Note: the PDK is modified. The flow below ran on ASAP7 with modified .lib files, in which the cells' delays, pin capacitances and power were randomly rescaled. The results are therefore not those of the original ASAP7. The other PDK files (.lef, .gds, wire RC) are unchanged.

--- config.mk ---
export PLATFORM = asap7
export DESIGN_NAME = ama_riscv_mem_arb
export DESIGN_NICKNAME = d
export VERILOG_FILES = /design/src/rtl/ama_riscv_mem_arb.sv
export SDC_FILE = /design/constraint.sdc
export NUM_CORES = 1
export LEC_CHECK = 0
export ABC_CLOCK_PERIOD_IN_PS = 445
export CAP_MARGIN = 20
export CORE_AREA = 1 1 22.6 22.8
export CORNER = TC
export CTS_CLUSTER_DIAMETER = 15
export DETAILED_ROUTE_END_ITERATION = 7
export DIE_AREA = 0 0 23.6 23.8
export DONT_BUFFER_PORTS = 1
export HOLD_SLACK_MARGIN = 2.0
export SETUP_SLACK_MARGIN = 40.0
export SYNTH_ARGS = -nofsm -noshare
export SYNTH_HDL_FRONTEND = slang
export SYNTH_SLANG_ARGS = --single-unit
export TC_NLDM_LIB_FILES = /design/modified/asap7sc7p5t_AO_RVT_TT_nldm_211120.lib /design/modified/asap7sc7p5t_INVBUF_RVT_TT_nldm_220122.lib /design/modified/asap7sc7p5t_OA_RVT_TT_nldm_211120.lib /design/modified/asap7sc7p5t_SIMPLE_RVT_TT_nldm_211120.lib /design/modified/asap7sc7p5t_SEQ_RVT_TT_nldm_220123.lib
--- constraint.sdc ---
# times in ps, capacitances in fF
create_clock -name clk -period 445 [get_ports clk]
set_input_delay 22.25 -clock clk [delete_from_list [all_inputs] [get_ports clk]]
set_output_delay 22.25 -clock clk [all_outputs]
set_load 10 [all_outputs]
--- src/rtl/ama_riscv_mem_arb.sv ---
// -----------------------------------------------------------------------------
// ama_riscv_mem_arb
//
// Shares the single main-memory port between the I$ refill path and the D$
// refill/writeback path. One line-sized transaction is outstanding at a time:
// the winner's request is registered onto the memory port, and the memory
// response is routed back to whoever owns the transaction.
//
// D$ has priority because a D$ miss stalls the whole backend. When the
// MEM_ARB_STARVE_GUARD_EN macro is defined, a saturating counter tracks how
// long I$ has been refused while requesting; once it reaches STARVE_LIMIT, I$
// wins the next arbitration even if D$ is requesting. Without the macro the
// priority is strict and I$ may wait indefinitely.
//
// Handshake semantics (all request channels): a transfer happens in a cycle
// where valid and ready are both high at the rising clock edge. A requester
// holds valid and payload stable until it sees ready; the arbiter never
// withdraws ready once it has been presented with valid in the same cycle.
// The memory request channel follows the same rule, with the arbiter as the
// valid side. Response channels (*_rsp_valid, mem_rsp_valid) are single-cycle
// pulses with no back-pressure.
//
// Parameters:
//   ADDR_W        line address width (memory index, not byte address)
//   LINE_W        line data width in bits
//   STARVE_LIMIT  cycles I$ may lose arbitration while requesting (guard only)
//
// Ports:
//   clk, rst                      clock, synchronous active-high reset
//   ic_req_valid/ready/addr       I$ read request
//   ic_rsp_valid/data             I$ read data, one-cycle pulse
//   dc_req_valid/ready/addr/we/wdata  D$ refill (we=0) or writeback (we=1)
//   dc_rsp_valid/data             D$ read data or write ack, one-cycle pulse
//   mem_req_valid/ready/addr/we/wdata registered request to backing memory
//   mem_rsp_valid/data            memory response (also acks writes)
//   dbg_state                     current FSM state (IDLE=0, REQ=1, WAIT_RSP=2)
// -----------------------------------------------------------------------------
module ama_riscv_mem_arb #(
  parameter int ADDR_W       = 12,
  parameter int LINE_W       = 128,
  parameter int STARVE_LIMIT = 8
) (
  input  logic              clk,
  input  logic              rst,

  // I$ request / response
  input  logic              ic_req_valid,
  output logic              ic_req_ready,
  input  logic [ADDR_W-1:0] ic_req_addr,
  output logic              ic_rsp_valid,
  output logic [LINE_W-1:0] ic_rsp_data,

  // D$ request / response
  input  logic              dc_req_valid,
  output logic              dc_req_ready,
  input  logic [ADDR_W-1:0] dc_req_addr,
  input  logic              dc_req_we,
  input  logic [LINE_W-1:0] dc_req_wdata,
  output logic              dc_rsp_valid,
  output logic [LINE_W-1:0] dc_rsp_data,

  // Backing memory port
  output logic              mem_req_valid,
  input  logic              mem_req_ready,
  output logic [ADDR_W-1:0] mem_req_addr,
  output logic              mem_req_we,
  output logic [LINE_W-1:0] mem_req_wdata,
  input  logic              mem_rsp_valid,
  input  logic [LINE_W-1:0] mem_rsp_data,

  // Debug visibility of the FSM
  output logic [1:0]        dbg_state
);

  // ---------------------------------------------------------------------------
  // State encoding
  // ---------------------------------------------------------------------------
  localparam logic [1:0] IDLE     = 2'd0;
  localparam logic [1:0] REQ      = 2'd1;
  localparam logic [1:0] WAIT_RSP = 2'd2;

  localparam logic OWNER_IC = 1'b0;
  localparam logic OWNER_DC = 1'b1;

  logic [1:0] state;
  logic [1:0] state_nxt;
  logic       owner;
  logic       grant_ic;
  logic       grant_dc;
  logic       starve_fire;
  logic       rsp_take;

  // ---------------------------------------------------------------------------
  // Starvation guard
  // ---------------------------------------------------------------------------
`ifdef MEM_ARB_STARVE_GUARD_EN
  // Width covers 0..STARVE_LIMIT inclusive; a limit of 0 still needs one bit.
  localparam int CNT_W = (STARVE_LIMIT > 0) ? $clog2(STARVE_LIMIT + 1) : 1;
  localparam logic [CNT_W-1:0] CNT_MAX = CNT_W'(STARVE_LIMIT);

  logic [CNT_W-1:0] starve_cnt;

  // Counts every cycle I$ is requesting but not being served, including the
  // cycles spent waiting while another transaction is in flight. Saturates so
  // the guard stays armed until I$ actually gets its handshake.
  always_ff @(posedge clk) begin
    if (rst) begin
      starve_cnt <= '0;
    end else if (ic_req_valid && ic_req_ready) begin
      starve_cnt <= '0;
    end else if (ic_req_valid && !ic_req_ready && (starve_cnt != CNT_MAX)) begin
      starve_cnt <= starve_cnt + CNT_W'(1);
    end
  end

  assign starve_fire = (starve_cnt == CNT_MAX);
`else
  // Strict D$ priority. STARVE_LIMIT is kept in the parameter list so both
  // builds share one instantiation; a non-negative limit never fires here.
  assign starve_fire = (STARVE_LIMIT < 0);
`endif

  // ---------------------------------------------------------------------------
  // Arbitration (combinational, only in IDLE)
  // ---------------------------------------------------------------------------
  // At most one grant can be high: I$ wins only when D$ is absent or the guard
  // has fired, and D$ is considered only when I$ did not win.
  always_comb begin
    grant_ic = 1'b0;
    grant_dc = 1'b0;
    if (state == IDLE) begin
      if (ic_req_valid && (starve_fire || !dc_req_valid)) begin
        grant_ic = 1'b1;
      end else if (dc_req_valid) begin
        grant_dc = 1'b1;
      end
    end
  end

  assign ic_req_ready = grant_ic;
  assign dc_req_ready = grant_dc;

  // ---------------------------------------------------------------------------
  // Next-state logic
  // ---------------------------------------------------------------------------
  // A response seen while still in REQ (even in the same cycle the memory
  // accepts) is ignored; the memory must answer at least one cycle later.
  always_comb begin
    state_nxt = state;
    case (state)
      IDLE: begin
        if (grant_ic || grant_dc) begin
          state_nxt = REQ;
        end
      end
      REQ: begin
        if (mem_req_ready) begin
          state_nxt = WAIT_RSP;
        end
      end
      WAIT_RSP: begin
        if (mem_rsp_valid) begin
          state_nxt = IDLE;
        end
      end
      default: begin
        state_nxt = IDLE;
      end
    endcase
  end

  // ---------------------------------------------------------------------------
  // State, owner and registered memory request
  // ---------------------------------------------------------------------------
  // The payload registers load only on a handshake, so they stay stable for
  // the whole REQ stall and the memory sees a clean registered interface.
  always_ff @(posedge clk) begin
    if (rst) begin
      state         <= IDLE;
      owner         <= OWNER_IC;
      mem_req_valid <= 1'b0;
      mem_req_addr  <= '0;
      mem_req_we    <= 1'b0;
      mem_req_wdata <= '0;
    end else begin
      state <= state_nxt;
      if (grant_dc) begin
        owner         <= OWNER_DC;
        mem_req_valid <= 1'b1;
        mem_req_addr  <= dc_req_addr;
        mem_req_we    <= dc_req_we;
        mem_req_wdata <= dc_req_wdata;
      end else if (grant_ic) begin
        // I$ only reads; write fields are forced to zero.
        owner         <= OWNER_IC;
        mem_req_valid <= 1'b1;
        mem_req_addr  <= ic_req_addr;
        mem_req_we    <= 1'b0;
        mem_req_wdata <= '0;
      end else if ((state == REQ) && mem_req_ready) begin
        mem_req_valid <= 1'b0;
      end
    end
  end

  // ---------------------------------------------------------------------------
  // Response routing (combinational, no added latency)
  // ---------------------------------------------------------------------------
  assign rsp_take     = (state == WAIT_RSP) && mem_rsp_valid;
  assign ic_rsp_valid = rsp_take && (owner == OWNER_IC);
  assign dc_rsp_valid = rsp_take && (owner == OWNER_DC);

  // Data is broadcast; only the owner's valid qualifies it.
  assign ic_rsp_data  = mem_rsp_data;
  assign dc_rsp_data  = mem_rsp_data;

  assign dbg_state    = state;

endmodule

--- asap7_excerpts/config.mk ---
# From asap7/config.mk (excerpt)
# The design's config.mk overrides what is set with ?=.
export DONT_USE_CELLS          = *x1p*_ASAP7* *xp*_ASAP7*
export DONT_USE_CELLS          += SDF* ICG*
export PLACE_DENSITY ?= 0.60
export MIN_ROUTING_LAYER       ?= M2
export MIN_CLK_ROUTING_LAYER   ?= M4
export MAX_ROUTING_LAYER       ?= M7
--- asap7_excerpts/tech.lef ---
# From asap7/lef/asap7_tech_1x_201209.lef (excerpt)
LAYER M2
  TYPE ROUTING ;
  DIRECTION HORIZONTAL ;
  WIDTH 0.018 ;
  PITCH 0.045 0.036 ;
END M2
LAYER M3
  TYPE ROUTING ;
  DIRECTION VERTICAL ;
  PITCH 0.036 ;
  WIDTH 0.018 ;
END M3
LAYER M4
  TYPE ROUTING ;
  DIRECTION HORIZONTAL ;
  PITCH 0.048 ;
  WIDTH 0.024 ;
END M4
LAYER M5
  TYPE ROUTING ;
  DIRECTION VERTICAL ;
  PITCH 0.048 ;
  WIDTH 0.024 ;
END M5
LAYER M6
  TYPE ROUTING ;
  DIRECTION HORIZONTAL ;
  PITCH 0.064 ;
  WIDTH 0.032 ;
END M6
LAYER M7
  TYPE ROUTING ;
  DIRECTION VERTICAL ;
  PITCH 0.064 ;
  WIDTH 0.032 ;
  TYPE ROUTING ;
  DIRECTION VERTICAL ;
END M7
# From asap7/lef/asap7sc7p5t_28_R_1x_220121a.lef (excerpt)
SITE asap7sc7p5t
  CLASS CORE ;
  SIZE 0.054 BY 0.270 ;
END asap7sc7p5t
--- asap7_excerpts/setRC.tcl ---
# From asap7/setRC.tcl (excerpt)
# Resistance in kohm and capacitance in fF, per um of wire. Final timing uses extracted values instead.
set_layer_rc -layer M2 -resistance 4.62311E-02 -capacitance 1.84542E-01
set_layer_rc -layer M3 -resistance 3.63251E-02 -capacitance 1.53955E-01
set_layer_rc -layer M4 -resistance 2.03083E-02 -capacitance 1.89434E-01
set_layer_rc -layer M5 -resistance 1.93005E-02 -capacitance 1.71593E-01
set_layer_rc -layer M6 -resistance 1.18619E-02 -capacitance 1.76146E-01
set_layer_rc -layer M7 -resistance 1.25311E-02 -capacitance 1.47030E-01
set_wire_rc -signal -resistance 3.23151E-02 -capacitance 1.73323E-01
set_wire_rc -clock -resistance 5.13971E-02 -capacitance 1.44549E-01
--- asap7_excerpts/modified/cells.lib ---
/* Modified .lib (not the original ASAP7 values) */
/* An excerpt, not the whole library; the values are the modified ones that the flow read. Cells:
   for some kinds of gate, the type with the most instances after synthesis (run 1). It also covers
   part of the worst setup path after layout (run 1). Delay tables are given for some arcs of that
   path, cut to the rows and columns near its slews and loads. Where several tables fit an arc's
   edges, the slowest sets its delay; tables that set no delay on this path are left out. Further
   tables are examples, with their first few index points only. All files have the units and
   conditions of the first. Other cells, attributes and tables are omitted. */
/* /design/modified/asap7sc7p5t_AO_RVT_TT_nldm_211120.lib (modified) */
library (asap7sc7p5t_AO_RVT_TT_nldm_211120) {
  delay_model : table_lookup;
  capacitive_load_unit (1,ff);
  leakage_power_unit : "1pW";
  time_unit : "1ps";
  voltage_unit : "1V";
  nom_voltage : 0.7;
  lu_table_template (delay_template_7x7_x1) {
    variable_1 : input_net_transition;
    variable_2 : total_output_net_capacitance;
  }
  cell (AO21x1_ASAP7_75t_R) {
    area : 0.08748;
    leakage_power () {
      value : 333.666;
    }
    pin (Y) {
      direction : output;
      function : "(A1 * A2) + (B)";
      max_capacitance : 46.08;
      timing () {
        related_pin : "A1";
        timing_sense : positive_unate;
        timing_type : combinational;
        cell_rise (delay_template_7x7_x1) {
          index_1 ("5, 10, 20");
          index_2 ("0.72, 1.44");
          values ( \
            "18.6796, 22.346", \
            "19.9208, 23.5854", \
            "22.2008, 25.8692" \
          );
        }
      }
    }
    pin (A1) {
      direction : input;
      capacitance : 0.422579;
    }
    pin (A2) {
      direction : input;
      capacitance : 0.433215;
    }
    pin (B) {
      direction : input;
      capacitance : 0.43376;
    }
  }
}
/* /design/modified/asap7sc7p5t_INVBUF_RVT_TT_nldm_220122.lib (modified) */
library (asap7sc7p5t_INVBUF_RVT_TT_nldm_211120) {
  lu_table_template (delay_template_7x7_x1) {
    variable_1 : input_net_transition;
    variable_2 : total_output_net_capacitance;
  }
  power_lut_template (power_template_7x7_x1) {
    variable_1 : input_transition_time;
    variable_2 : total_output_net_capacitance;
  }
  cell (BUFx2_ASAP7_75t_R) {
    area : 0.0729;
    leakage_power () {
      value : 276.945;
    }
    pin (Y) {
      direction : output;
      function : "A";
      max_capacitance : 92.16;
      internal_power () {
        related_pin : "A";
        rise_power (power_template_7x7_x1) {
          index_1 ("5, 10");
          index_2 ("1.44, 2.88");
          values ( \
            "0.185959, 0.194851", \
            "0.182058, 0.190213" \
          );
        }
      }
    }
    pin (A) {
      direction : input;
      capacitance : 0.502222;
    }
  }
  cell (BUFx3_ASAP7_75t_R) {
    area : 0.08748;
    pin (Y) {
      direction : output;
      function : "A";
      max_capacitance : 92.16;
      timing () {
        related_pin : "A";
        timing_sense : positive_unate;
        timing_type : combinational;
        cell_fall (delay_template_7x7_x1) {
          index_1 ("40, 80");
          index_2 ("2.88, 5.76, 11.52");
          values ( \
            "35.1412, 39.5806, 47.2826", \
            "45.2037, 49.9021, 57.8675" \
          );
        }
      }
    }
    pin (A) {
      direction : input;
      capacitance : 0.591815;
    }
  }
  cell (INVx1_ASAP7_75t_R) {
    area : 0.04374;
    leakage_power () {
      value : 85.9468;
    }
    pin (Y) {
      direction : output;
      function : "!A";
      max_capacitance : 46.08;
      timing () {
        related_pin : "A";
        timing_sense : negative_unate;
        timing_type : combinational;
        cell_rise (delay_template_7x7_x1) {
          index_1 ("5, 10");
          index_2 ("0.72, 1.44");
          values ( \
            "5.66386, 8.06982", \
            "7.13348, 9.52504" \
          );
        }
      }
    }
    pin (A) {
      direction : input;
      capacitance : 0.595131;
    }
  }
}
/* /design/modified/asap7sc7p5t_OA_RVT_TT_nldm_211120.lib (modified) */
library (asap7sc7p5t_OA_RVT_TT_nldm_211120) {
  lu_table_template (delay_template_7x7_x1) {
    variable_1 : input_net_transition;
    variable_2 : total_output_net_capacitance;
  }
  power_lut_template (power_template_7x7_x1) {
    variable_1 : input_transition_time;
    variable_2 : total_output_net_capacitance;
  }
  cell (OAI22x1_ASAP7_75t_R) {
    area : 0.1458;
    leakage_power () {
      value : 429.303;
    }
    pin (Y) {
      direction : output;
      function : "(!A1 * !A2) + (!B1 * !B2)";
      max_capacitance : 46.08;
      timing () {
        related_pin : "A2";
        timing_sense : negative_unate;
        timing_type : combinational;
        when : "(!A1 * B1 * !B2)";
        cell_fall (delay_template_7x7_x1) {
          index_1 ("40, 80, 160");
          index_2 ("0.72, 1.44, 2.88");
          values ( \
            "18.9567, 22.6533, 28.7941", \
            "24.2672, 29.2256, 37.7046", \
            "31.0165, 37.7538, 48.7559" \
          );
        }
      }
      internal_power () {
        related_pin : "B2";
        when : "(!A1 * A2 * !B1)";
        rise_power (power_template_7x7_x1) {
          index_1 ("5, 10, 20");
          index_2 ("0.72, 1.44, 2.88");
          values ( \
            "0.455627, 0.456622, 0.45847", \
            "0.448415, 0.448588, 0.453559", \
            "0.442338, 0.44474, 0.447833" \
          );
        }
      }
    }
    pin (A1) {
      direction : input;
      capacitance : 1.10238;
    }
    pin (A2) {
      direction : input;
      capacitance : 1.24445;
    }
    pin (B1) {
      direction : input;
      capacitance : 1.00811;
    }
    pin (B2) {
      direction : input;
      capacitance : 1.15544;
    }
  }
}
/* /design/modified/asap7sc7p5t_SIMPLE_RVT_TT_nldm_211120.lib (modified) */
library (asap7sc7p5t_SIMPLE_RVT_TT_nldm_211120) {
  lu_table_template (delay_template_7x7_x1) {
    variable_1 : input_net_transition;
    variable_2 : total_output_net_capacitance;
  }
  cell (AND2x4_ASAP7_75t_R) {
    area : 0.1458;
    leakage_power () {
      value : 569.189;
    }
    pin (Y) {
      direction : output;
      function : "(A * B)";
      max_capacitance : 184.32;
      timing () {
        related_pin : "B";
        timing_sense : positive_unate;
        timing_type : combinational;
        cell_fall (delay_template_7x7_x1) {
          index_1 ("10, 20");
          index_2 ("2.88, 5.76");
          values ( \
            "19.9531, 23.0185", \
            "23.5853, 26.6441" \
          );
        }
      }
    }
    pin (A) {
      direction : input;
      capacitance : 0.869397;
    }
    pin (B) {
      direction : input;
      capacitance : 0.838454;
    }
  }
  cell (NAND3x1_ASAP7_75t_R) {
    area : 0.16038;
    leakage_power () {
      value : 249.18;
    }
    pin (Y) {
      direction : output;
      function : "(!A) + (!B) + (!C)";
      max_capacitance : 46.08;
      timing () {
        related_pin : "B";
        timing_sense : negative_unate;
        timing_type : combinational;
        cell_rise (delay_template_7x7_x1) {
          index_1 ("20, 40, 80");
          index_2 ("11.52, 23.04");
          values ( \
            "49.4178, 86.3233", \
            "55.3458, 92.749", \
            "67.7631, 104.524" \
          );
        }
      }
    }
    pin (A) {
      direction : input;
      capacitance : 1.15129;
    }
    pin (B) {
      direction : input;
      capacitance : 1.12169;
    }
    pin (C) {
      direction : input;
      capacitance : 1.07512;
    }
  }
  cell (NOR2x1_ASAP7_75t_R) {
    area : 0.08748;
    leakage_power () {
      value : 185.462;
    }
    pin (Y) {
      direction : output;
      function : "(!A * !B)";
      max_capacitance : 46.08;
      timing () {
        related_pin : "A";
        timing_sense : negative_unate;
        timing_type : combinational;
        cell_rise (delay_template_7x7_x1) {
          index_1 ("5, 10");
          index_2 ("0.72, 1.44");
          values ( \
            "5.7926, 7.54369", \
            "6.73104, 8.49596" \
          );
        }
      }
    }
    pin (A) {
      direction : input;
      capacitance : 0.831129;
    }
    pin (B) {
      direction : input;
      capacitance : 0.844259;
    }
  }
  cell (OR3x1_ASAP7_75t_R) {
    area : 0.08748;
    leakage_power () {
      value : 249.93;
    }
    pin (Y) {
      direction : output;
      function : "(A) + (B) + (C)";
      max_capacitance : 46.08;
      timing () {
        related_pin : "A";
        timing_sense : positive_unate;
        timing_type : combinational;
        cell_rise (delay_template_7x7_x1) {
          index_1 ("5, 10, 20");
          index_2 ("0.72, 1.44, 2.88");
          values ( \
            "13.7038, 16.8559, 22.8461", \
            "15.4298, 18.5759, 24.5756", \
            "18.3911, 21.5448, 27.5511" \
          );
        }
      }
    }
    pin (A) {
      direction : input;
      capacitance : 0.550103;
    }
    pin (B) {
      direction : input;
      capacitance : 0.514348;
    }
    pin (C) {
      direction : input;
      capacitance : 0.514614;
    }
  }
}
/* /design/modified/asap7sc7p5t_SEQ_RVT_TT_nldm_220123.lib (modified) */
library (asap7sc7p5t_SEQ_RVT_TT_nldm_220123) {
  lu_table_template (delay_template_7x7) {
    variable_1 : input_net_transition;
    variable_2 : total_output_net_capacitance;
  }
  power_lut_template (passive_power_template_7x1) {
    variable_1 : input_transition_time;
  }
  cell (DFFHQNx1_ASAP7_75t_R) {
    area : 0.2916;
    leakage_power () {
      value : 553.666;
    }
    pin (QN) {
      direction : output;
      function : "IQN";
      max_capacitance : 46.08;
      timing () {
        related_pin : "CLK";
        timing_sense : non_unate;
        timing_type : rising_edge;
        cell_fall (delay_template_7x7) {
          index_1 ("5, 10, 20, 40");
          index_2 ("2.88, 5.76, 11.52");
          values ( \
            "57.1766, 69.2301, 89.2427", \
            "58.8626, 70.9165, 90.9242", \
            "62.0357, 74.0926, 94.1073", \
            "67.4946, 79.5536, 99.5831" \
          );
        }
      }
    }
    pin (CLK) {
      direction : input;
      capacitance : 0.465241;
      internal_power () {
        when : "(!D * !QN)";
        fall_power (passive_power_template_7x1) {
          index_1 ("5, 10, 20");
          values ( \
            "0.424639, 0.4221, 0.417734" \
          );
        }
      }
    }
    pin (D) {
      direction : input;
      capacitance : 0.547646;
    }
    ff (IQN,IQNN) {
      clocked_on : "CLK";
      next_state : "!D";
    }
  }
}
# results with the modified .lib
## Cells and area after synthesis (run 1), for the excerpt's cell types

Cells by type:

| cell type | count | total area (µm²) |
|---|---|---|
| BUFx2 | 280 | 20.412 |
| INVx1 | 278 | 12.160 |
| DFFHQNx1 | 145 | 42.282 |
| OAI22x1 | 129 | 18.808 |
| AND2x4 | 78 | 11.372 |
| BUFx3 | 16 | 1.400 |
| AO21x1 | 11 | 0.962 |
| OR3x1 | 3 | 0.262 |
| NOR2x1 | 2 | 0.175 |
| NAND3x1 | 1 | 0.160 |
| types not in the excerpt (12) | 112 | 12.495 |
| all cells | 1055 | 120.489 |

## Worst setup path after layout (run 1), arc by arc

Extracted parasitics: loads include the wires, and delays are computed at the effective capacitance, not at the whole load.

- Path kind: reg-to-reg
- Clock arrival at the launching flip-flop: 106.6 ps

Arc by arc:

| cell type | pins | edges | wire delay to the input (ps) | input transition (ps) | output load (fF) | arc delay (ps) | output arrival (ps) |
|---|---|---|---|---|---|---|---|
| DFFHQNx1 | CLK to QN | rise to fall | 0.0 | 16.4 | 5.28 | 70.7 | 177.3 |
| BUFx3 | A to Y | fall to fall | 0.4 | 50.6 | 8.74 | 44.9 | 222.7 |
| NAND3x1 | B to Y | fall to rise | 0.4 | 31.7 | 13.62 | 58.4 | 281.5 |
| BUFx6f | A to Y | rise to rise | 4.3 | 111.8 | 46.04 | 69.1 | 354.9 |
| OAI22x1 | A2 to Y | rise to fall | 8.7 | 96.7 | 0.90 | 27.0 | 390.6 |
| BUFx2 | A to Y | fall to fall | 0.1 | 30.3 | 1.21 | 30.6 | 421.3 |
| AND2x4 | B to Y | fall to fall | 0.1 | 10.8 | 0.63 | 17.8 | 439.3 |
| BUFx2 | A to Y | fall to fall | 0.0 | 8.4 | 0.78 | 20.9 | 460.3 |

- Data arrival time: 460.3 ps
- Required time: 524.9 ps
- Path slack: 64.5 ps

# results with the modified .lib
==> flow_results.org, run 1 <==
** Status
- Status :: complete, but fails checks
- Failing checks :: negative hold slack

** Placement
- The count of buffers added on input and output ports is 0.
- At the end of routability-driven placement, the weighted congestion stood at 0.570.
- Detailed Place HPWL :: 2090 um

** Synthesis
- Dominant cell type by area after synthesis :: DFFHQNx1
- Post-Synthesis Mean Instance Area :: 0.114 um^2
- Synthesis inferred 145 register bits.
- Syn Nets :: 1342
- Fraction of the yosys area taken by sequential cells :: 0.351
- Number of warnings printed during yosys synthesis :: 1
- Post-synth cell types :: 22
- In the synthesized netlist, the number of instances is 1055.
- Sorting the synthesized cells by area gives the leading types as DFFHQNx1 35%, BUFx2 17%, OAI22x1 16%.
- In this run the cell area of the synthesized design comes to 120 um^2.
- The share of synthesized area in the top cell type comes to 0.351.

** Finish
- In the layout the commonest cells are 428 x BUFx2, 277 x INVx1, 145 x DFFHQNx1.
- In the final design database the tool counted 1502 nets.
- Leaving out fill and tap cells, the most frequent cell in the layout is BUFx2.
- The area growth from synthesis to layout is 16.6%.
- Share of layout cells above drive strength 1 :: 0.522
- Diode insertion count for antenna repair :: 0
- The filler cells instantiated in the layout total 1899.

** Clock tree
- The clock net in this run drives a total of 145 sinks.
- TritonCTS clock tree :: done
- Counting along the longest clock path gives a buffer depth of 2.
- Root buffer selected by CTS :: BUFx8
- Clock latency on the worst-skew pair, taken at its later pin, is 107 ps.
- CTS-repair resized insts :: 0
- The H-tree generated during clock tree synthesis spans 4 levels.
- Clock transition at the registers of the reported paths :: 17 ps
- Clock tree synthesis inserted a total of 17 buffers.

** Floorplanning
- Area of the core :: 465 um^2
- Y dimension of the die :: 23.8 um
- The die covers 562 um^2.
- The floorplan has 80 rows.
- Ports placed on the boundary :: 691
- Starting utilization of the core area :: 0.259
- Chip width :: 23.6 um

** Timing
- Setup TNS Final :: 0 ps
- Setup violations remaining at the end of the flow were counted as 0.
- The count of final hold-check violations came to 41.
- Unrepaired setup endpoints after global routing :: false
- Timing-limited maximum frequency :: 2.63 GHz
- Worst-case hold slack :: -57.6 ps
- Number of pins exceeding their max-slew limit in the final report :: 0
- Period utilization :: 0.855
- Remaining max-slew budget at the tightest pin :: 0.312
- After layout, the minimum clock period comes to 380 ps.
- The clock arrives with 25.4 ps of skew.
- For the pin with the worst max-slew slack, the measured transition is 220 ps.

** Worst setup path
- At the worst endpoint, the arrival time is 460 ps.
- STA classifies the critical path startpoint as a flip-flop.
- Critical Setup Path Class :: flip-flop to flip-flop
- STA classifies the critical path endpoint as a flip-flop.
- STA puts the critical path data required time at 525 ps.
- In this run the worst path has a maximum fanout of 33.

** Global route
- M4 Track Usage GR :: 0.0502
- For this run, global-route usage on M3 was measured as 0.0936.
- Final global-route overflow total :: 0
- GRT Total Usage :: 0.0615
- Entering global routing, the biggest net connects 88 pins.
- Global Route M2 Usage :: 0.107
- First-pass GRT wire length :: 4190 um
- Vias in the first global route :: 7592
- Most Crowded Layer GR :: M2

** Route
- Detail-routed net length per standard cell :: 2.26 um
- The detail route stage leaves a number of antenna-violating nets equal to 0.
- Remaining DRCs :: 0
- Detailed router's first-iteration violation count :: 186
- Number of vias after detailed routing :: 8590
- The first detailed-routing pass took 4 iterations.
- Summed over all layers, the routed wires come to 3140 um.
- Number of vias per cell after detailed routing :: 6.19

** Power and ir drop
- Total power for the finished layout comes to 0.00117 W.
- Power Density :: 8310 nW/um^2
- The analysis attributes to cell leakage a power of 280 nW.
- Worst voltage drop across the vdd grid :: 4210 uV

** Run
- Max-cap violations in this run came to 0.

** Hold path
- The min-delay analysis places its worst path in the category primary input to flip-flop.
[cells by family (layout without fill, tap and decap cells)]
group / Yosys count / count (layout) / synth area share
compound gates: 169 / 169 / 0.191
buf+inv: 589 / 762 / 0.308
flops: 145 / 145 / 0.351
simple gates: 152 / 152 / 0.150
[report_power, final]
group          total [W]  internal [W]  leakage (nW)  switching (W)
Clock           0.000467      0.000289          19.2       0.000178
Combinational   0.000367      0.000149           183       0.000217
Sequential      0.000334      0.000314          78.2      0.0000199
Total            0.00117      0.000752           280       0.000416
[state kept, by name (all words and copies together), names as in the netlist]
| name | cells |
|---|---|
| mem_req_we | 1 |
| mem_req_wdata | 128 |
| owner | 1 |
| mem_req_valid | 1 |
| mem_req_addr | 12 |
| dbg_state | 2 |
[metal layers]
layer | routed length [um] | vias up
M2 | 957 | 4108
M7 | 1 | -
M3 | 1230 | 553
M5 | 357 | 203
M1 | - | 3244
M4 | 449 | 468
M6 | 139 | 14
[cells in the mapped netlist]
library cell and count:
AND2x2 52, AND2x4 78, AND3x1 2, AND4x1 14, AO21x1 11, AO221x1 1
AOI211x1 1, AOI21x1 1, BUFx12f 9, BUFx2 280, BUFx3 16, BUFx4f 4
BUFx6f 2, DFFHQNx1 145, INVx1 278, NAND3x1 1, NOR2x1 2, OA211x2 1
OA21x2 24, OA31x2 1, OAI22x1 129, OR3x1 3
[per-stage QoR]
| step | cell area [um^2] | setup slack (ps) | utilization | hold slack (ps) | std cells |
|---|---|---|---|---|---|
| finish | 140 | 64.5 | 0.302 | -57.6 | 1388 |
| global placement | 103 | 123 | 0.221 | 19.6 | 929 |
| floorplan | 120 | 194 | - | 17.8 | 1055 |
| global route | 140 | 46.9 | 0.302 | -62.8 | 1388 |
| CTS | 123 | 76.0 | 0.265 | -60.5 | 1154 |
| detailed placement | 103 | 121 | 0.221 | 19.8 | 929 |
[critical path, cell delays in order, from the launching register on]
cell      delay [ps]
DFFHQNx1          71
BUFx3             45
NAND3x1           58
BUFx6f            69
OAI22x1           27
BUFx2             31
AND2x4            18
BUFx2             21
[final cells by class]
| class | instances | area [um^2] | share of cell area |
|---|---|---|---|
| inverters | 278 | 12.2 | 0.0868 |
| multi-input cells | 321 | 41.1 | 0.293 |
| repair buffers | 452 | 33.5 | 0.239 |
| well taps | 160 | 4.67 | 0.0332 |
| clock inverters | 14 | 1.30 | 0.00924 |
| clock buffers | 18 | 5.38 | 0.0383 |
| flip-flops and latches | 145 | 42.3 | 0.301 |
[worst paths after layout]
check	start	to	slack, ps	depth (start not counted)
min	ic_req_addr[10]	mem_req_addr[10]$_SDFFE_PP0P_	-58	2
max	dbg_state[0]$_SDFFE_PP0P_	mem_req_wdata[34]$_SDFFE_PP0P_	65	7
max reg2reg	dbg_state[0]$_SDFFE_PP0P_	mem_req_wdata[34]$_SDFFE_PP0P_	65	7
min reg2reg	mem_req_wdata[30]$_SDFFE_PP0P_	mem_req_wdata[30]$_SDFFE_PP0P_	69	2
[what timing repair did]
item	CTS	global route
setup buffers	0	0
hold endpoints to repair	145	108
hold buffers	193	234
No activity file was read; power rests on OpenSTA's default activity.
==> run 2, diff against run 1 <==
--- a/config.mk
+++ b/config.mk
@@ -5,6 +5,7 @@
 export SDC_FILE = /design/constraint.sdc
 export NUM_CORES = 1
 export LEC_CHECK = 0
+export ABC_AREA = 1
 export ABC_CLOCK_PERIOD_IN_PS = 445
 export CAP_MARGIN = 20
 export CORE_AREA = 1 1 22.6 22.8
# results with the modified .lib
==> run 2 against run 1 <==
The run still ends with negative hold slack unresolved. Count of clock-buffer cells in the layout up 1. Die area is the same. Fmax rose by 2.5%. Final area is 12% higher. Global-route usage up 0.32 points. Utilization grew 3.5 points. Via count is 10% higher. Register-to-register slack better by 9 ps. Critical path depth grew 6. Critical path type unchanged. Largest cell class is now multi-input gates.
==> flow_results.org, run 2 <==
** Status
- Status :: complete, but fails checks
- Failing checks :: negative hold slack

** Global route
- The wire length of the first global-routing pass came to 4450 um (+6.2%).
- Vias in the first global route :: 8123 (+7.0%)
- The aggregate global-route resource usage came to 0.0647 (+0.00320).
- The remaining global-route overflow came to 0 (unchanged).
- Largest net degree at the start of global routing :: 146 (+66%)

** Worst setup path
- By instance count, the cell type seen most on the critical path is NOR2x1.
- Broken down by cell family, the worst path's largest delay share belongs to buffers and inverters.
- Flop-to-flop setup slack :: 74 ps (+9 ps)
- The worst setup path is launched from a flip-flop.
- Worst Path Required :: 523 ps (-2 ps)
- The largest individual stage delay along the critical path comes from the cell DFFHQNx1.
- The data arrival time of the critical path is 449 ps (-11 ps).
- STA classifies the critical path endpoint as a flip-flop.
- Stage delay of the slowest cell on the critical path :: 66 ps (-5 ps)
- Worst-path cell chain :: NAND2x2 > NOR2x1 > BUFx3 > NOR2x1 > BUFx2 > NOR2x1 > BUFx2 > NOR2x1 > BUFx2 > NOR2x1 > BUFx2 > NOR2x1 > BUFx2
- The highest net fanout along the worst path is 16 (-52%).
- The number of buffers and inverters on the critical path was 6 (+2).
- The worst setup path is of the flip-flop to flip-flop kind.

** Finish
- The final layout net count was 1773 (+18%).
- Most common cell after layout, fill and taps aside :: BUFx2
- Max FFs per register :: 128 (unchanged)
- Diode insertion count for antenna repair :: 0 (unchanged)
- More flip-flops sit in one register than any other, and that register is mem_req_wdata.
- Share of layout cells above drive strength 1 :: 0.461 (-0.0610)
- Non-filler instance count after layout :: 1659 (+20%)
- Area growth from synthesis to layout :: 22.5%
- Commonest non-fill, non-tap cells in the layout :: 512 x BUFx2, 468 x NOR2x1, 174 x INVx1
- Post-route design area :: 157 um^2 (+12%)

** Synthesis
- The number of instances in the synthesized netlist is 1244 (+18%).
- By instance count, the leading cell after synthesis is NOR2x1.
- Most frequently used flop master after synthesis :: DFFHQNx1
- The summed instance area of the synthesized netlist was 128 um^2 (+6.3%).
- Dominant cell type by area after synthesis :: DFFHQNx1
- Number of warnings printed during yosys synthesis :: 1 (unchanged)
- The share of the yosys chip area belonging to registers came to 0.330 (-0.0209).
- Proportion of netlist area held by the largest area contributor :: 0.330 (-0.0209)
- Share of synthesized flip-flops with an asynchronous set or reset :: 0 (unchanged)
- Register bit total from synthesis :: 145 (unchanged)
- Sorting the synthesized cells by area gives the leading types as DFFHQNx1 33%, NOR2x1 32%, BUFx2 17%.
- The commonest cells after synthesis are 468 x NOR2x1, 293 x BUFx2, 174 x INVx1.
- Post-Synthesis Mean Instance Area :: 0.103 um^2 (-9.8%)
- Post-synth cell types :: 14 (-36%)
- The total nets after synthesis is 1531 (+14%).

** Hold path
- Hold Crit Class :: primary input to flip-flop

** Power and ir drop
- Power Density :: 7650 nW/um^2 (-8.0%)
- Leakage power total :: 303 nW (+8.2%)
- The worst voltage drop across the vdd grid came to 4220 uV (+0.35%).
- The overall power of the completed layout was 0.00120 W (+2.8%).

** Clock tree
- Setup bufs post-CTS :: 0 (unchanged)
- The CTS buffer count came to 17 (unchanged).
- The maximum level of the CTS H-tree was 4 (unchanged).
- The number of buffers between clock root and the deepest sink was 2 (unchanged).
- The number of buffers inserted by hold repair at cts was 233 (+21%).
- The clock latency on the worst-skew pair is 94 ps (-13 ps).
- TritonCTS built the clock tree.
- The number of clock sinks was 145 (unchanged).
- Clock transition at the registers of the reported paths :: 15 ps (-2 ps)
- The root buffer cell chosen for the clock tree is BUFx8.

** Run
- The count of max-cap constraint violations is 0 (unchanged).

** Route
- M4 Routed Length :: 478 um (+6.5%)
- The aggregate routed wire length came to 3320 um (+5.8%).
- The post-detailed-route DRC marker count came to 0 (unchanged).
- Wire length on M2 :: 1060 um (+11%)
- Detail-routed net length per standard cell :: 2.00 um (-11%)
- Number of vias after detailed routing :: 9473 (+10%)
- The iteration-0 DRC count of the detailed router came to 98 (-47%).
- The count of TritonRoute iterations in the first routing pass was 3 (-1).
- The ratio of routed vias to standard cells came to 5.71 (-7.7%).
- Wire length on M3 :: 1270 um (+3.2%)
- Number of routed nets with antenna violations :: 0 (unchanged)

** Timing
- The count of final hold-check violations is 41 (unchanged).
- Final worst setup slack :: 74.0 ps (+9.45 ps)
- Count of final setup violators :: 0 (unchanged)
- The tightest slew margin relative to the limit came to 0.447 (+0.135).
- The upper clock frequency limit came to 2.70 GHz (+2.5%).
- Unrepaired setup endpoints after global routing :: false
- The worst-margin pin slew is 177 ps (-43.1 ps).
- The setup TNS came to 0 ps (unchanged).
- The count of pins over their slew limit was 0 (unchanged).
- Minimum clock period after layout :: 371 ps (-9.45 ps)
- The worst hold margin came to -57.4 ps (+0.158 ps).
- The worst clock skew came to 8.53 ps (-16.8 ps).
- The share of the clock period used by the worst path is 0.834 (-0.0212).

** Floorplanning
- Ports placed on the boundary :: 691 (unchanged)
- The placeable core region came to 465 um^2 (unchanged).
- Total Die Area :: 562 um^2 (unchanged)
- The height of the die was 23.8 um (unchanged).
- The overall die width is 23.6 um (unchanged).
- Starting utilization of the core area :: 0.275 (+0.0164)
- Total number of placement rows :: 80 (unchanged)

** Placement
- The cell count after placement is 1112 (+20%).
- The worst setup slack before clock tree synthesis came to 153 ps (+31.7 ps).
- Routability congestion estimate from global placement :: 0.537 (-5.7%)
- The number of buffers inserted by port buffering is 0 (unchanged).
- Detailed Place HPWL :: 2140 um (+2.5%)
- Area post-placement :: 111 um^2 (+8.5%)
==> run 2: metal layers <==
metal / vias to the layer above / share of wire / GRT usage
M7: - / 0.00030 / 0
M6: 12 / 0.042 / 0.0276
M5: 200 / 0.11 / 0.0444
M4: 425 / 0.14 / 0.0521
M3: 575 / 0.38 / 0.0953
M2: 4492 / 0.32 / 0.120
M1: 3769 / - / -
==> run 2: worst paths after layout <==
check / from / to / depth (start not counted)
min: ic_req_addr[7] / mem_req_addr[7]$_SDFFE_PP0P_ / 6
max: dbg_state[0]$_SDFFE_PP0P_ / mem_req_addr[5]$_SDFFE_PP0P_ / 13
max reg2reg: dbg_state[0]$_SDFFE_PP0P_ / mem_req_addr[5]$_SDFFE_PP0P_ / 13
min reg2reg: mem_req_wdata[104]$_SDFFE_PP0P_ / mem_req_wdata[104]$_SDFFE_PP0P_ / 3
==> run 2: cell families (layout without fill, tap and decap cells) <==
logic type             Yosys count  count (layout)  share of synthesized area
flip-flops                     145             145                      0.330
AO/OA/AOI/OAI                    1               1                   0.000910
buffers and inverters          480             735                      0.238
AND/OR/NAND/NOR                618             618                      0.431
==> run 2: tightest hold or removal path: stages <==
cell    delay [ps]
INVx1            4
NOR2x1           5
NOR2x1           5
NOR2x1           4
NOR2x1           4
NOR2x1           4
==> run 2: cell type report <==
| type | count | area [um^2] |
|---|---|---|
| repair buffers | 529 | 39.9 |
| flip-flops and latches | 145 | 42.3 |
| well taps | 160 | 4.67 |
| clock inverters | 13 | 1.68 |
| inverters | 174 | 7.61 |
| multi-input cells | 619 | 55.3 |
| clock buffers | 19 | 5.54 |
| fillers | 2038 | 308 |
==> run 2: stage by stage <==
step | utilization | hold WS [ps]
floorplan | - | 36.8
CTS | 0.292 | -66.5
finish | 0.337 | -57.4
global placement | 0.239 | 25.2
detailed placement | 0.239 | 24.9
global route | 0.337 | -63.3
==> run 2: power breakdown <==
| part | total, W | switching, W | internal, W |
|---|---|---|---|
| clock | 0.000484 | 0.000191 | 0.000294 |
| combinational | 0.000385 | 0.000221 | 0.000164 |
| sequential | 0.000331 | 0.0000176 | 0.000314 |
==> run 3, diff against run 2 <==
--- a/config.mk
+++ b/config.mk
@@ -6,7 +6,7 @@
 export NUM_CORES = 1
 export LEC_CHECK = 0
 export ABC_AREA = 1
-export ABC_CLOCK_PERIOD_IN_PS = 445
+export ABC_CLOCK_PERIOD_IN_PS = 360
 export CAP_MARGIN = 20
 export CORE_AREA = 1 1 22.6 22.8
 export CORNER = TC
==> constraint.sdc (replaced) <==
# times in ps, capacitances in fF
create_clock -name clk -period 360 [get_ports clk]
set_input_delay 18 -clock clk [delete_from_list [all_inputs] [get_ports clk]]
set_output_delay 18 -clock clk [all_outputs]
set_load 10 [all_outputs]
# results with the modified .lib
==> run 3 against run 2 <==
Register-to-register slack got worse by 19 ps. Global-route usage increased by 0.13 points. The run still ends with negative hold slack unresolved. Highest routed layer unchanged. Largest cell class unchanged. Clock skew increased by 2.2 ps. Critical endpoint is now ic_rsp_valid.
==> flow_results.org, run 3 (same netlist as run 2, synthesis figures left out) <==
** Power and ir drop
- Internal :: 0.000950 W (+23%)
- The sequential share of power came to 0.278 (+0.002).
- Leakage power total :: 301 nW (-0.75%)
- The relative contribution of combinational cells to total power was 0.326 (+0.005).
- Proportion of total power due to net switching :: 0.355 (-0.00268)
- The overall power of the completed layout is 0.00147 W (+23%).
- NetSw :: 0.000523 W (+22%)
- Worst voltage drop across the vdd grid :: 5450 uV (+29%)
- Clock network power share :: 0.396 (-0.007)
- Power Density :: 9410 nW/um^2 (+23%)

** Worst setup path
- Flop-to-flop setup slack :: 55 ps (-19 ps)
- The endpoint identified for the worst register-to-register timing path is mem_req_addr[11]$_SDFFE_PP0P_.
- Maximum fanout along the worst path :: 4 (-12)
- Startpoint class of the critical path :: flip-flop
- Category of the worst setup path capture point :: output port
- Stage delay of the slowest cell on the critical path :: 76 ps (+10 ps)
- Highest-delay cell along the critical path :: AND4x2
- FF-to-FF path depth :: 10 (-3)
- Origin of the critical flop-to-flop path :: dbg_state[1]$_SDFFE_PP0P_
- The data arrival time of the critical path came to 293 ps (-156 ps).
- The setup path with the least slack is of type flip-flop to output port.
- Worst Path Required :: 342 ps (-181 ps)
- Traced cell by cell, the critical path runs through INVx1 > AND4x2.

** Placement
- Post-Place Setup Slack :: 96.2 ps (-56.7 ps)
- The number of buffers inserted by port buffering came to 0 (unchanged).
- Routability congestion estimate from global placement :: 0.546 (+1.6%)
- The detailed placement HPWL is 2180 um (+2.0%).

** Global route
- Vias in the first global route :: 8347 (+2.8%)
- The aggregate global-route resource usage is 0.0660 (+0.00130).
- The wire length of the first global-routing pass came to 4550 um (+2.4%).
- Largest net degree at the start of global routing :: 146 (unchanged)
- Final global-route overflow total :: 0 (unchanged)

** Clock tree
- The clock edge transition at the registers on the reported setup and hold paths is 15 ps (about the same).
- Number of buffers inserted during clock tree synthesis :: 17 (unchanged)
- The number of post-CTS setup repair buffers was 0 (unchanged).
- Source-to-sink clock delay at the later pin of the worst-skew pair :: 97 ps (+3 ps)
- The maximum level of the CTS H-tree came to 4 (unchanged).
- Root buffer selected by CTS :: BUFx8
- TritonCTS clock tree :: done
- CTS sink cnt :: 145 (unchanged)
- The number of buffers between clock root and the deepest sink came to 2 (unchanged).

** Timing
- Setup TNS Final :: 0 ps (unchanged)
- Worst-case hold slack :: -61.4 ps (-3.94 ps)
- The tightest slew margin relative to the limit was 0.527 (+0.0797).
- The count of pins over their slew limit came to 0 (unchanged).
- Final-report hold violation count :: 85 (+110%)
- Clk_skew :: 10.7 ps (+2.15 ps)
- Setup repair after global routing left no endpoint under its margin.
- Timing-limited maximum frequency :: 3.22 GHz
- Minimum clock period after layout :: 311 ps
- Transition at the pin with the smallest max-transition slack :: 152 ps (-25.5 ps)
- The worst setup margin came to 49.1 ps (-24.9 ps).
- Count of final setup violators :: 0 (unchanged)
- Dividing the final minimum period by the clock period gives 0.864.

** Status
- The flow ran to the end, but the final reports show violations.
- The final reports fail on negative hold slack.

** Floorplanning
- The height of the die is 23.8 um (unchanged).
- Ports placed on the boundary :: 691 (unchanged)
- The placeable core region was 465 um^2 (unchanged).
- Starting utilization of the core area :: 0.275 (unchanged)
- The die area came to 562 um^2 (unchanged).
- Chip width :: 23.6 um (unchanged)
- Total number of placement rows :: 80 (unchanged)

** Run
- Count of max-cap constraint violations :: 0 (unchanged)

** Route
- The aggregate routed wire length is 3360 um (+1.1%).
- The ratio of routed vias to standard cells is 5.75 (+0.66%).
- Number of optimization iterations in the first detailed-route pass :: 4 (+1)
- Detail-routed net length per standard cell :: 2.02 um (+1.0%)
- Remaining DRCs :: 0 (unchanged)
- Number of routed nets with antenna violations :: 0 (unchanged)
- The vias after detailed routing came to 9541 (+0.72%).
- Detailed router's first-iteration violation count :: 95 (-3.1%)

** Hold path
- End point of the most critical hold path :: mem_req_addr[0]$_SDFFE_PP0P_
- The worst hold path begins at dc_req_addr[0].
- The path class of the tightest hold or removal check is primary input to flip-flop.
- The cell count of the worst hold path was 6 (unchanged).

** Finish
- Final design utilization :: 0.336 (-0.000908)
- FILL cells :: 2034 (-0.20%)
- Share of layout cells above drive strength 1 :: 0.463 (+0.00236)
- Most common cell after layout, fill and taps aside :: BUFx2
- The count of antenna diodes in the layout came to 0 (unchanged).
- Commonest non-fill, non-tap cells in the layout :: 511 x BUFx2, 467 x NOR2x1, 174 x INVx1
- Final #Nets :: 1774 (+0.056%)
- Area occupied by multi-input gates :: 55.4 um^2 (+0.16%)
- Area growth from synthesis to layout :: 22.2%
- The flip-flop and latch area came to 42.3 um^2 (unchanged).
- Ranked by flip-flop count, first place goes to mem_req_wdata.
- Max FFs per register :: 128 (unchanged)
## run 3: cell count changes in the layout (fill, tap and decap cells not counted), moves of 2 or more
cell,change
BUFx3,+2
INVx4,+5
AND4x2,+2
INVx2,+2
AND4x1,-2
INVx5,-3
## run 3: power groups by stage
stage / clock [W] / combinational (W) / sequential, W
2_1_floorplan: 0 / 0.000540 / 0.000417
3_3_place_gp: 0 / 0.000329 / 0.000419
3_5_place_dp: 0 / 0.000330 / 0.000420
4_1_cts: 0.000594 / 0.000402 / 0.000409
5_1_grt: 0.000612 / 0.000502 / 0.000411
6_report: 0.000583 / 0.000481 / 0.000409
## run 3: per-layer routing
| metal | GRT usage | wire length (um) |
|---|---|---|
| M7 | 0 | 1 |
| M4 | 0.0537 | 476 |
| M2 | 0.118 | 1060 |
| M3 | 0.104 | 1330 |
| M5 | 0.0403 | 344 |
| M6 | 0.0276 | 139 |
## run 3: final cells by class
cell class,count,area share
Clock inverter,13,0.00680
Multi-Input combinational cell,619,0.354
Sequential cell,145,0.270
Timing Repair Buffer,530,0.256
Inverter,174,0.0486
Tap cell,160,0.0298
Clock buffer,19,0.0351
## run 3: worst max-delay path by stage
stage	start	depth (start not counted)	slack, ps	end
6_report	dbg_state[1]$_SDFFE_PP0P_	2	49	ic_rsp_valid
5_1_grt	dbg_state[1]$_SDFFE_PP0P_	2	40	ic_rsp_valid
4_1_cts	dbg_state[1]$_SDFFE_PP0P_	2	43	ic_rsp_valid
3_5_place_dp	dbg_state[0]$_SDFFE_PP0P_	6	96	mem_req_wdata[27]$_SDFFE_PP0P_
3_3_place_gp	dbg_state[0]$_SDFFE_PP0P_	6	102	mem_req_wdata[25]$_SDFFE_PP0P_
2_1_floorplan	dbg_state[0]$_SDFFE_PP0P_	9	138	mem_req_addr[2]$_SDFFE_PP0P_
## run 3: per-stage QoR
step / hold slack, ps / cell area, um^2 / instances
global placement: 21.2 / 112 / 1115
global route: -67.9 / 157 / 1660
detailed placement: 22.2 / 112 / 1115
floorplan: 32.5 / 128 / 1244
CTS: -71.6 / 135 / 1379
finish: -61.4 / 157 / 1660
## run 3: what timing repair did
item / CTS / global route
hold endpoints to repair: 145 / 111
hold buffers: 232 / 279
setup endpoints to repair: 0 / 22
## run 3: worst max-delay path, delay by kind of cell (launching register included)
| family | cells | cell delay, ps |
|---|---|---|
| flops | 1 | 64 |
| simple gates | 1 | 76 |
| buf+inv | 1 | 53 |
